### src/rtl/rv_fetch_predictor_if.sv
// Fetch-stage bus: hazard/EX controls and BTB training in, fetch PC and prediction out.
interface rv_fetch_predictor_if #(parameter int XLEN = 32);
  logic            pc_write_i;
  logic            redirect_i;
  logic [XLEN-1:0] redirect_pc_i;
  logic            update_i;
  logic [XLEN-1:0] update_pc_i;
  logic [XLEN-1:0] update_target_i;
  logic            update_taken_i;
  logic [XLEN-1:0] pc_o;
  logic [XLEN-1:0] pc_plus_4_o;
  logic            pred_taken_o;
  logic [XLEN-1:0] pred_target_o;
  logic            flush_o;
  logic [31:0]     mispredict_count_o;

  modport slave (
    input  pc_write_i, redirect_i, redirect_pc_i,
    input  update_i, update_pc_i, update_target_i, update_taken_i,
    output pc_o, pc_plus_4_o, pred_taken_o, pred_target_o, flush_o, mispredict_count_o
  );

  modport master (
    output pc_write_i, redirect_i, redirect_pc_i,
    output update_i, update_pc_i, update_target_i, update_taken_i,
    input  pc_o, pc_plus_4_o, pred_taken_o, pred_target_o, flush_o, mispredict_count_o
  );
endinterface

### src/rtl/rv_fetch_predictor.sv
// Fetch PC owner with a direct-mapped BTB (2-bit counters) predicting the next fetch address.
module rv_fetch_predictor #(
  parameter int              XLEN        = 32,
  parameter int              BTB_ENTRIES = 16,
  parameter logic [XLEN-1:0] RESET_PC    = '0
) (
  input  logic               clk,
  input  logic               reset,
  rv_fetch_predictor_if.slave bus
);
  localparam int IDX = $clog2(BTB_ENTRIES);
  localparam int TW  = XLEN - IDX - 2;

  typedef struct packed {
    logic            valid;
    logic [TW-1:0]   tag;
    logic [XLEN-1:0] tgt;
    logic [1:0]      ctr;
  } btb_ent_t;

  btb_ent_t        btb_q [BTB_ENTRIES];
  btb_ent_t        btb_d [BTB_ENTRIES];
  logic [XLEN-1:0] pc_q, pc_d;
  logic [31:0]     cnt_q, cnt_d;

  logic [XLEN-1:0] pc_plus_4;
  logic [IDX-1:0]  lk_idx, up_idx;
  btb_ent_t        lk_ent, up_ent;
  logic            lk_hit, up_hit, pred_taken;
  logic [XLEN-1:0] pred_target;

  assign pc_plus_4   = pc_q + XLEN'(4);
  assign lk_idx      = pc_q[IDX+1:2];
  assign lk_ent      = btb_q[lk_idx];
  assign lk_hit      = lk_ent.valid && (lk_ent.tag == pc_q[XLEN-1:IDX+2]);
  assign pred_taken  = lk_hit && lk_ent.ctr[1];
  assign pred_target = pred_taken ? lk_ent.tgt : pc_plus_4;

  assign up_idx = bus.update_pc_i[IDX+1:2];
  assign up_ent = btb_q[up_idx];
  assign up_hit = up_ent.valid && (up_ent.tag == bus.update_pc_i[XLEN-1:IDX+2]);

  always_comb begin
    btb_d = btb_q;
    if (bus.update_i) begin
      if (up_hit) begin
        if (bus.update_taken_i) begin
          btb_d[up_idx].tgt = bus.update_target_i;
          if (up_ent.ctr != 2'b11) btb_d[up_idx].ctr = up_ent.ctr + 2'b01;
        end else if (up_ent.ctr != 2'b00) begin
          btb_d[up_idx].ctr = up_ent.ctr - 2'b01;
        end
      end else if (bus.update_taken_i) begin
        // Allocation evicts whatever lives at this index; start weakly taken.
        btb_d[up_idx].valid = 1'b1;
        btb_d[up_idx].tag   = bus.update_pc_i[XLEN-1:IDX+2];
        btb_d[up_idx].tgt   = bus.update_target_i;
        btb_d[up_idx].ctr   = 2'b10;
      end
    end
  end

  always_comb begin
    pc_d = pred_target;
    if (bus.redirect_i)       pc_d = bus.redirect_pc_i;
    else if (!bus.pc_write_i) pc_d = pc_q;
    cnt_d = cnt_q;
    if (bus.redirect_i && (cnt_q != 32'hFFFF_FFFF)) cnt_d = cnt_q + 32'd1;
  end

  always_ff @(posedge clk or negedge reset) begin
    if (!reset) begin
      pc_q  <= RESET_PC;
      cnt_q <= '0;
      for (int i = 0; i < BTB_ENTRIES; i++) begin
        btb_q[i] <= '{valid: 1'b0, tag: '0, tgt: '0, ctr: 2'b01};
      end
    end else begin
      pc_q  <= pc_d;
      cnt_q <= cnt_d;
      for (int i = 0; i < BTB_ENTRIES; i++) btb_q[i] <= btb_d[i];
    end
  end

  assign bus.pc_o               = pc_q;
  assign bus.pc_plus_4_o        = pc_plus_4;
  assign bus.pred_taken_o       = pred_taken;
  assign bus.pred_target_o      = pred_target;
  assign bus.flush_o            = bus.redirect_i;
  assign bus.mispredict_count_o = cnt_q;
endmodule

### src/flat_wrapper.sv
// flat-port wrapper written by rule: the top's interface ports become plain ports
module rv_fetch_predictor_flat 
#(
  parameter int              XLEN        = 32,
  parameter int              BTB_ENTRIES = 16,
  parameter logic [XLEN-1:0] RESET_PC    = '0
)
  (clk, reset, bus_pc_write_i, bus_redirect_i, bus_redirect_pc_i, bus_update_i, bus_update_pc_i, bus_update_target_i, bus_update_taken_i, bus_pc_o, bus_pc_plus_4_o, bus_pred_taken_o, bus_pred_target_o, bus_flush_o, bus_mispredict_count_o);
  rv_fetch_predictor_if #(.XLEN(XLEN)) bus_i ();
  input  logic clk;
  input  logic reset;
  input wire logic [$bits(bus_i.pc_write_i)-1:0] bus_pc_write_i;
  input wire logic [$bits(bus_i.redirect_i)-1:0] bus_redirect_i;
  input wire logic [$bits(bus_i.redirect_pc_i)-1:0] bus_redirect_pc_i;
  input wire logic [$bits(bus_i.update_i)-1:0] bus_update_i;
  input wire logic [$bits(bus_i.update_pc_i)-1:0] bus_update_pc_i;
  input wire logic [$bits(bus_i.update_target_i)-1:0] bus_update_target_i;
  input wire logic [$bits(bus_i.update_taken_i)-1:0] bus_update_taken_i;
  output wire logic [$bits(bus_i.pc_o)-1:0] bus_pc_o;
  output wire logic [$bits(bus_i.pc_plus_4_o)-1:0] bus_pc_plus_4_o;
  output wire logic [$bits(bus_i.pred_taken_o)-1:0] bus_pred_taken_o;
  output wire logic [$bits(bus_i.pred_target_o)-1:0] bus_pred_target_o;
  output wire logic [$bits(bus_i.flush_o)-1:0] bus_flush_o;
  output wire logic [$bits(bus_i.mispredict_count_o)-1:0] bus_mispredict_count_o;
  assign bus_i.pc_write_i = bus_pc_write_i;
  assign bus_i.redirect_i = bus_redirect_i;
  assign bus_i.redirect_pc_i = bus_redirect_pc_i;
  assign bus_i.update_i = bus_update_i;
  assign bus_i.update_pc_i = bus_update_pc_i;
  assign bus_i.update_target_i = bus_update_target_i;
  assign bus_i.update_taken_i = bus_update_taken_i;
  assign bus_pc_o = bus_i.pc_o;
  assign bus_pc_plus_4_o = bus_i.pc_plus_4_o;
  assign bus_pred_taken_o = bus_i.pred_taken_o;
  assign bus_pred_target_o = bus_i.pred_target_o;
  assign bus_flush_o = bus_i.flush_o;
  assign bus_mispredict_count_o = bus_i.mispredict_count_o;
  rv_fetch_predictor #(.XLEN(XLEN), .BTB_ENTRIES(BTB_ENTRIES), .RESET_PC(RESET_PC)) u_core (.clk(clk), .reset(reset), .bus(bus_i));
endmodule
### config.mk
export PLATFORM = asap7
export DESIGN_NAME = rv_fetch_predictor_flat
export DESIGN_NICKNAME = d
export VERILOG_FILES = /design/src/rtl/rv_fetch_predictor_if.sv /design/src/rtl/rv_fetch_predictor.sv /design/src/flat_wrapper.sv
export SDC_FILE = /design/constraint.sdc
export NUM_CORES = 2
export LEC_CHECK = 0
export ABC_AREA = 1
export BUFFER_PORTS_ARGS = -buffer_cell BUFx2_ASAP7_75t_R
export CAP_MARGIN = 10
export CORE_MARGIN = 2
export CORE_UTILIZATION = 43
export CORNER = WC
export DETAILED_ROUTE_END_ITERATION = 7
export GPL_TIMING_DRIVEN = 0
export HOLD_SLACK_MARGIN = 2.0
export PLACE_DENSITY = 0.7
export SKIP_LAST_GASP = 1
export SYNTH_ARGS = -nofsm -noshare
export SYNTH_HDL_FRONTEND = slang
export SYNTH_SLANG_ARGS = --single-unit
### constraint.sdc
# times in ps, capacitances in fF
create_clock -name clk -period 950 [get_ports clk]
set_clock_uncertainty 20 [all_clocks]
set_input_delay 47.5 -clock clk [delete_from_list [all_inputs] [get_ports clk]]
set_output_delay 47.5 -clock clk [all_outputs]
set_load 0.5 [all_outputs]
======== Word level (Yosys, flattened, before mapping) ========
Cells that the tools add are included.
word-level totals
  flip-flop bits (word level) ............. 1040
  word-level logic and storage cells ...... 118
  bits of input ports ..................... 102
  output and inout port bits .............. 130
operators by class
  equal/unequal tests ..................... 4
  bitwise logic cells ..................... 2
  add/subtract/negate cells ............... 4
  reductions and logical operators ........ 10
  mux-type cells .......................... 29
  magnitude comparators ................... 3
operator list
  operator                 count
  $bwmux W976              7
  $mux W976                5
  $demux W61 S4            4
  $bmux W61 S4             2
  $mux W61                 5
  $mux W32                 3
  $mux W60                 1
  $eq A26 B26 Y1           2
  $mux W34                 1
  $add A32 B1 Y32 const B  1
  $add A32 B3 Y32 const B  1
  $ne A32 B32 Y1 const B   1
  $ge A5 B5 Y1 const B     2
  $not A4 Y5               2
  $reduce_bool A2 Y1       4
  $logic_and A1 B1 Y1      5
  $lt A5 B1 Y1 const B     1
  $reduce_and A3 Y1        1
  $add A2 B1 Y2 const B    1
  $mux W2                  1
  $ne A2 B2 Y1 const B     1
  $sub A2 B1 Y2 const B    1

======== Depth between registers and ports, before layout ========
  depth in word-level cells ............... 11
  mapped depth ............................ 21
  mapped depth without buffers ............ 18

======== Least setup slack after synthesis ========
Ideal clock, no wire load.
  path type ............................... register -> output
  start ................................... reg u_core.pc_q[2], in the netlist u_core.bus.pc_o[2]
  end ..................................... out bus_pred_target_o[2]
  slack ................................... 191.1 ps
  buffers on the path ..................... 4
  arrival ................................. 691.4 ps
  data required time ...................... 882.5 ps
  stages on the path, launching flop included .. 16
  path through ............................ DFFASRHQNx1 > INVx1 > BUFx2 > BUFx2 > BUFx2 > AOI21x1 > OAI21x1 > OAI21x1 > AND2x2 > OAI21x1 > NOR2x1 > NAND3x1 > BUFx2 > OAI21x1 > NAND2x1 > INVx1
on the way
  word-level cells in the longest chain between the ends .. 8
  elaborated cells on any way between the ends .. 9
  those cells by class .................... 1 x add/sub; 1 x eq/ne; 4 x mux; 1 x bitwise; 2 x reduce/logical
ends and longest elaborated chain
  what                                          line                      text
  start, declared                               rv_fetch_predictor.sv:23  logic [XLEN-1:0] pc_q, pc_d;
  start signal, assigned                        rv_fetch_predictor.sv:79  pc_q <= pc_d;
  $not A4 Y5 (not written as such)              rv_fetch_predictor.sv:34  assign lk_ent = btb_q[lk_idx];
  $bmux W61 S4                                  rv_fetch_predictor.sv:34
  $mux W61 (not written as such) (2 in series)  rv_fetch_predictor.sv:34
  $eq A26 B26 Y1                                rv_fetch_predictor.sv:35  assign lk_hit = lk_ent.valid && (lk_ent.tag == pc_q[XLEN-1:IDX+2]);
  $logic_and A1 B1 Y1                           rv_fetch_predictor.sv:35
  $logic_and A1 B1 Y1                           rv_fetch_predictor.sv:36  assign pred_taken = lk_hit && lk_ent.ctr[1];
  $mux W32 (*)                                  rv_fetch_predictor.sv:37  assign pred_target = pred_taken ? lk_ent.tgt : pc_plus_4;
  end, declared                                 flat_wrapper.sv:22        output wire logic [$bits(bus_i.pred_target_o)-1:0] bus_pred_target_o;
Mark *: on every way between the ends. The rest lies on a longest branch, timed or not. The select of a mux whose other input is x is not followed.

======== Worst setup path after layout ========
  start ................................... reg u_core.pc_q[4], in the netlist u_core.bus.pc_o[4]
  end ..................................... out bus_pred_target_o[4]
Same word-level chain as after synthesis.

==> report_table.html <==
<table>
<tr><th>Metric</th><th>Value</th></tr>
<tr><th colspan="2">Placement</th></tr>
<tr><td>Placed wire-length estimate after detailed placement</td><td>between 30,000 and 40,000 um</td></tr>
<tr><td>Worst slack after detailed placement</td><td>-199 ps</td></tr>
<tr><td>Count of input and output buffers</td><td>210</td></tr>
<tr><td>Placer Congestion</td><td>approximately 0.73</td></tr>
<tr><th colspan="2">Power</th></tr>
<tr><td>Internal portion of total power</td><td>approximately 0.0023 W</td></tr>
<tr><td>Total power consumption of the routed design</td><td>around 0.0037 W</td></tr>
<tr><td>Sequential power share</td><td>0.353</td></tr>
<tr><td>Clock network fraction of design power</td><td>0.279</td></tr>
<tr><td>Power Dens Cells</td><td>between 3000 and 4000 nW/um2</td></tr>
<tr><td>Static leakage</td><td>11,400 nW</td></tr>
<tr><td>Comb pwr share</td><td>0.367</td></tr>
<tr><td>Net switching component of the power</td><td>about 0.0014 W</td></tr>
<tr><td>Maximum vdd drop</td><td>3.20 mV</td></tr>
<tr><td>Sw Share</td><td>0.374</td></tr>
<tr><th colspan="2">Critical path</th></tr>
<tr><td>Worst r2r src</td><td>u_core.bus.pc_o[4]</td></tr>
<tr><td>Highest fanout seen on the critical path</td><td>10</td></tr>
<tr><td>Sort of element at the start of the critical path</td><td>flop</td></tr>
<tr><td>Worst reg-to-reg setup slack</td><td>~45 ps</td></tr>
<tr><td>Depth of the worst register-to-register path</td><td>19</td></tr>
<tr><td>Start-to-end type of the worst setup path</td><td>reg -&gt; out</td></tr>
<tr><td>Worst EP arrival</td><td>just under 1000 ps</td></tr>
<tr><td>Data required time of the worst path</td><td>883 ps</td></tr>
<tr><td>Worst flop-to-flop path endpoint</td><td>u_core.bus.pc_o[30]</td></tr>
<tr><td>Endpoint class of the critical path</td><td>output pin</td></tr>
<tr><td>Worst setup path start</td><td>u_core.bus.pc_o[4]</td></tr>
<tr><th colspan="2">Finish</th></tr>
<tr><td>Commonest non-fill, non-tap cell in the layout</td><td>NOR2x1_ASAP7_75t_R</td></tr>
<tr><td>Proportion of layout cells with a drive suffix above 1</td><td>0.205</td></tr>
<tr><td>Layout net count</td><td>around 10k</td></tr>
<tr><td>Area growth from synthesis to layout</td><td>15.7%</td></tr>
<tr><td>Leading cell types in the layout, fill and taps excluded</td><td>1,475 x NOR2x1_ASAP7_75t_R, 1,132 x AO21x1_ASAP7_75t_R, 1,129 x INVx1_ASAP7_75t_R</td></tr>
<tr><td>Number of antenna diodes</td><td>0</td></tr>
<tr><th colspan="2">Timing</th></tr>
<tr><td>Max-slew violation count</td><td>0</td></tr>
<tr><td>Transition time of the tightest slew-check pin</td><td>around 250 ps</td></tr>
<tr><td>Tightest slew margin relative to the limit</td><td>0.211</td></tr>
<tr><td>Final count of hold timing violations</td><td>0</td></tr>
<tr><td>Total of endpoints with negative setup slack in the final report</td><td>34</td></tr>
<tr><td>Post-route fraction of the period consumed by the critical path</td><td>1.09</td></tr>
<tr><td>Slack of the critical path</td><td>-81.9 ps</td></tr>
<tr><td>Final sum of negative setup slack</td><td>-2202 ps</td></tr>
<tr><td>Max Clk Rate</td><td>approximately 0.97 GHz</td></tr>
<tr><td>RSZ-0062 raised after global routing</td><td>true</td></tr>
<tr><td>Min Tclk post-route</td><td>between 1000 and 1500 ps</td></tr>
<tr><th colspan="2">Route</th></tr>
<tr><td>Antenna Violating Nets Remaining</td><td>0</td></tr>
<tr><td>Aggregate routed wire length</td><td>around 45,000 um</td></tr>
<tr><td>Total number of vias</td><td>93.0k</td></tr>
<tr><td>Remaining DRCs</td><td>0</td></tr>
<tr><td>Routed vias/inst</td><td>between 8 and 9</td></tr>
<tr><td>Count of TritonRoute iterations in the first routing pass</td><td>6</td></tr>
<tr><td>Post-detailed-route wirelength per cell</td><td>4.37 um</td></tr>
<tr><td>Iter 0 DRT Violations</td><td>roughly 2.6k</td></tr>
<tr><th colspan="2">Logic synthesis</th></tr>
<tr><td>Post-Synthesis Cells</td><td>approximately 8.1k</td></tr>
<tr><td>Cell area after synthesis</td><td>1030 um2</td></tr>
<tr><td>Most used flip-flop cell after synthesis</td><td>DFFASRHQNx1_ASAP7_75t_R</td></tr>
<tr><td>Number of warning messages in the yosys log</td><td>1</td></tr>
<tr><td>Mean instance size in the synthesized netlist</td><td>about 0.13 um2</td></tr>
<tr><td>Synthesized flop and latch total</td><td>1,040</td></tr>
<tr><td>Post-synthesis cell type count</td><td>45</td></tr>
<tr><td>Sequential fraction of the synthesis area</td><td>0.382</td></tr>
<tr><td>Fraction of synthesis flops using an asynchronous set or reset pin</td><td>1.00</td></tr>
<tr><th colspan="2">CTS</th></tr>
<tr><td>Number of clock sinks</td><td>1,040</td></tr>
<tr><td>Max Buffers Root-to-Sink</td><td>3</td></tr>
<tr><td>CTS clk-pin slew, worst paths</td><td>around 22 ps</td></tr>
<tr><td>CTS H-tree lvls</td><td>3</td></tr>
<tr><td>Clock root cell</td><td>BUFx16f_ASAP7_75t_R</td></tr>
<tr><td>Clock tree from TritonCTS</td><td>done</td></tr>
<tr><td>Clock latency reported for the late side of the worst-skew pair</td><td>149 ps</td></tr>
<tr><td>Number of buffers added by the clock tree synthesis step</td><td>between 60 and 70</td></tr>
<tr><th colspan="2">Die</th></tr>
<tr><td>Row count</td><td>180</td></tr>
<tr><td>Count of pins on the block boundary</td><td>about 230</td></tr>
<tr><td>Width of the die</td><td>~53 um</td></tr>
<tr><td>Starting density of the core</td><td>0.434</td></tr>
<tr><td>Die Area</td><td>~2800 um2</td></tr>
<tr><td>Total core area</td><td>approximately 2400 um2</td></tr>
<tr><td>Vert. Die Dim</td><td>53.0 um</td></tr>
<tr><th colspan="2">Global route</th></tr>
<tr><td>Number of global-route vias before repair</td><td>approximately 77k</td></tr>
<tr><td>Pin count of the biggest net entering global routing</td><td>75</td></tr>
<tr><td>Global Route Usage Sum</td><td>0.187</td></tr>
<tr><td>Global-route wire length before repair</td><td>a little under 60,000 um</td></tr>
<tr><td>Residual overflow from global routing</td><td>0</td></tr>
<tr><th colspan="2">Outcome</th></tr>
<tr><td>Run status</td><td>complete, but fails checks</td></tr>
<tr><td>Violations in the final reports</td><td>setup timing</td></tr>
<tr><th colspan="2">Hold path</th></tr>
<tr><td>Depth of the worst hold-timing path</td><td>5</td></tr>
<tr><td>Startpoint of the most critical hold path</td><td>bus_update_target_i[10]</td></tr>
<tr><td>Path category of the worst min-delay check</td><td>in -&gt; reg</td></tr>
<tr><td>Hold-critical path endpoint</td><td>u_core.btb_q[744]</td></tr>
<tr><th colspan="2">Flow run</th></tr>
<tr><td>Max capacitance violation total</td><td>0</td></tr>
</table>
[flip-flops by register name (all words and copies together) (netlist names)]
signal / cells
u_core.btb_q: 976
u_core.bus.mispredict_count_o: 32
u_core.bus.pc_o: 32
[worst max-delay path, cell delays in order (launching register included)]
cell,delay (ps)
DFFASRHQNx1_ASAP7_75t_R,90
BUFx4f_ASAP7_75t_R,50
INVx6_ASAP7_75t_R,42
BUFx2_ASAP7_75t_R,103
AOI21x1_ASAP7_75t_R,41
OAI21x1_ASAP7_75t_R,67
BUFx3_ASAP7_75t_R,50
NAND3x1_ASAP7_75t_R,18
NAND2x1_ASAP7_75t_R,33
NOR2x1_ASAP7_75t_R,27
NAND2x1_ASAP7_75t_R,22
NOR2x1_ASAP7_75t_R,23
NAND2x2_ASAP7_75t_R,40
BUFx6f_ASAP7_75t_R,40
BUFx12f_ASAP7_75t_R,33
OAI21x1_ASAP7_75t_R,25
NAND2x2_ASAP7_75t_R,36
INVx1_ASAP7_75t_R,21
BUFx2_ASAP7_75t_R,32
[logic make-up after synthesis]
group	after synthesis	synth area share
other	1	0.0000424
AOI/OAI and AO/OA	2859	0.294
xor gates and xnor gates	52	0.00808
DFF	1040	0.382
buffers and inverters	1763	0.0989
and+or+nand+nor	2419	0.217
[per-layer routing]
layer | up-vias | track usage | wire, um
M7 | - | 0.00681 | 204
M6 | 68 | 0.00718 | 365
M5 | 263 | 0.0959 | 4000
M4 | 2301 | 0.127 | 9770
M3 | 12100 | 0.349 | 20000
M2 | 49600 | 0.348 | 11100
M1 | 28600 | - | -
[stage by stage]
step | cell area (um2) | hold slack [ps] | utilization | cells
2_1_floorplan | 1080 | -15.3 | - | 9173
3_3_place_gp | 1110 | 60.0 | 0.465 | 9834
3_5_place_dp | 1110 | 47.9 | 0.468 | 9851
4_1_cts | 1190 | 2.06 | 0.501 | 10400
5_1_grt | 1190 | 10.8 | 0.502 | 10400
6_report | 1190 | 11.6 | 0.502 | 10400
[how the worst max path moves through the flow]
stage,end,slack (ps),cells past startpoint
after floorplan,bus_pred_target_o[2],191,15
after global placement,u_core.btb_q[610],-3337,1
after detailed placement,bus_pred_target_o[4],-199,17
after CTS,bus_pred_target_o[4],-46,19
after global routing,bus_pred_target_o[15],-77,21
final,bus_pred_target_o[4],-82,18
[timing repair]
item | in CTS | in global routing
endpoints found under the hold margin | 862 | 0
hold buffers | 368 | 0
cloned | 3 | 0
pin swaps | 35 | 14
setup buffers | 36 | 16
setup endpoints to repair | 81 | 41
[synth_stat cells (5+ instances only)]
| cell type | number | area, um2 |
|---|---|---|
| XOR2x2_ASAP7_75t_R | 49 | 7.86 |
| AOI221x1_ASAP7_75t_R | 26 | 5.31 |
| AO21x1_ASAP7_75t_R | 1132 | 99.0 |
| AO22x1_ASAP7_75t_R | 6 | 0.787 |
| OAI21x1_ASAP7_75t_R | 624 | 72.8 |
| NOR2x2_ASAP7_75t_R | 15 | 2.19 |
| OA211x2_ASAP7_75t_R | 10 | 1.17 |
| BUFx12f_ASAP7_75t_R | 5 | 1.31 |
| BUFx2_ASAP7_75t_R | 466 | 34.0 |
| AO221x1_ASAP7_75t_R | 110 | 16.0 |
| AOI22x1_ASAP7_75t_R | 54 | 7.87 |
| AO32x1_ASAP7_75t_R | 10 | 1.17 |
| INVx1_ASAP7_75t_R | 1137 | 49.7 |
| BUFx3_ASAP7_75t_R | 64 | 5.60 |
| OR3x1_ASAP7_75t_R | 14 | 1.22 |
| AOI211x1_ASAP7_75t_R | 6 | 1.05 |
| NAND3x1_ASAP7_75t_R | 119 | 19.1 |
| AOI21x1_ASAP7_75t_R | 400 | 46.7 |
| AND3x1_ASAP7_75t_R | 20 | 1.75 |
| OR4x1_ASAP7_75t_R | 6 | 0.612 |
| INVx2_ASAP7_75t_R | 5 | 0.292 |
| DFFASRHQNx1_ASAP7_75t_R | 1040 | 394 |
| NOR2x1_ASAP7_75t_R | 1481 | 130 |
| OA21x2_ASAP7_75t_R | 432 | 44.1 |
| AND4x1_ASAP7_75t_R | 5 | 0.510 |
| OA22x2_ASAP7_75t_R | 11 | 1.60 |
| OAI22x1_ASAP7_75t_R | 37 | 5.39 |
| BUFx4f_ASAP7_75t_R | 31 | 3.62 |
| AND2x2_ASAP7_75t_R | 66 | 5.77 |
| BUFx6f_ASAP7_75t_R | 40 | 5.83 |
| NAND2x1_ASAP7_75t_R | 644 | 56.3 |
| OR2x2_ASAP7_75t_R | 6 | 0.525 |
| NOR3x1_ASAP7_75t_R | 34 | 5.45 |
| BUFx5_ASAP7_75t_R | 10 | 1.17 |
[power by group through the flow]
stage | clock network (W) | registers, W | logic [W]
floorplan | 0 | 0.00128 | 0.000975
global placement | 0 | 0.00136 | 0.00123
detailed placement | 0 | 0.00132 | 0.00125
CTS | 0.00102 | 0.00130 | 0.00131
global route | 0.00105 | 0.00131 | 0.00138
finish | 0.00103 | 0.00130 | 0.00136
[final cells by class]
cell class	count	area (um2)
clock buffers	95	32.4
inverters	1145	50.6
fillers	11800	1180
plain buffers	618	59.9
multi-input cells	5330	539
tie cells	1040	45.5
well taps	451	13.2
repair buffers	650	54.8
clock inverters	23	4.46
flip-flops and latches	1040	394
(Power assumes the default switching activity.)
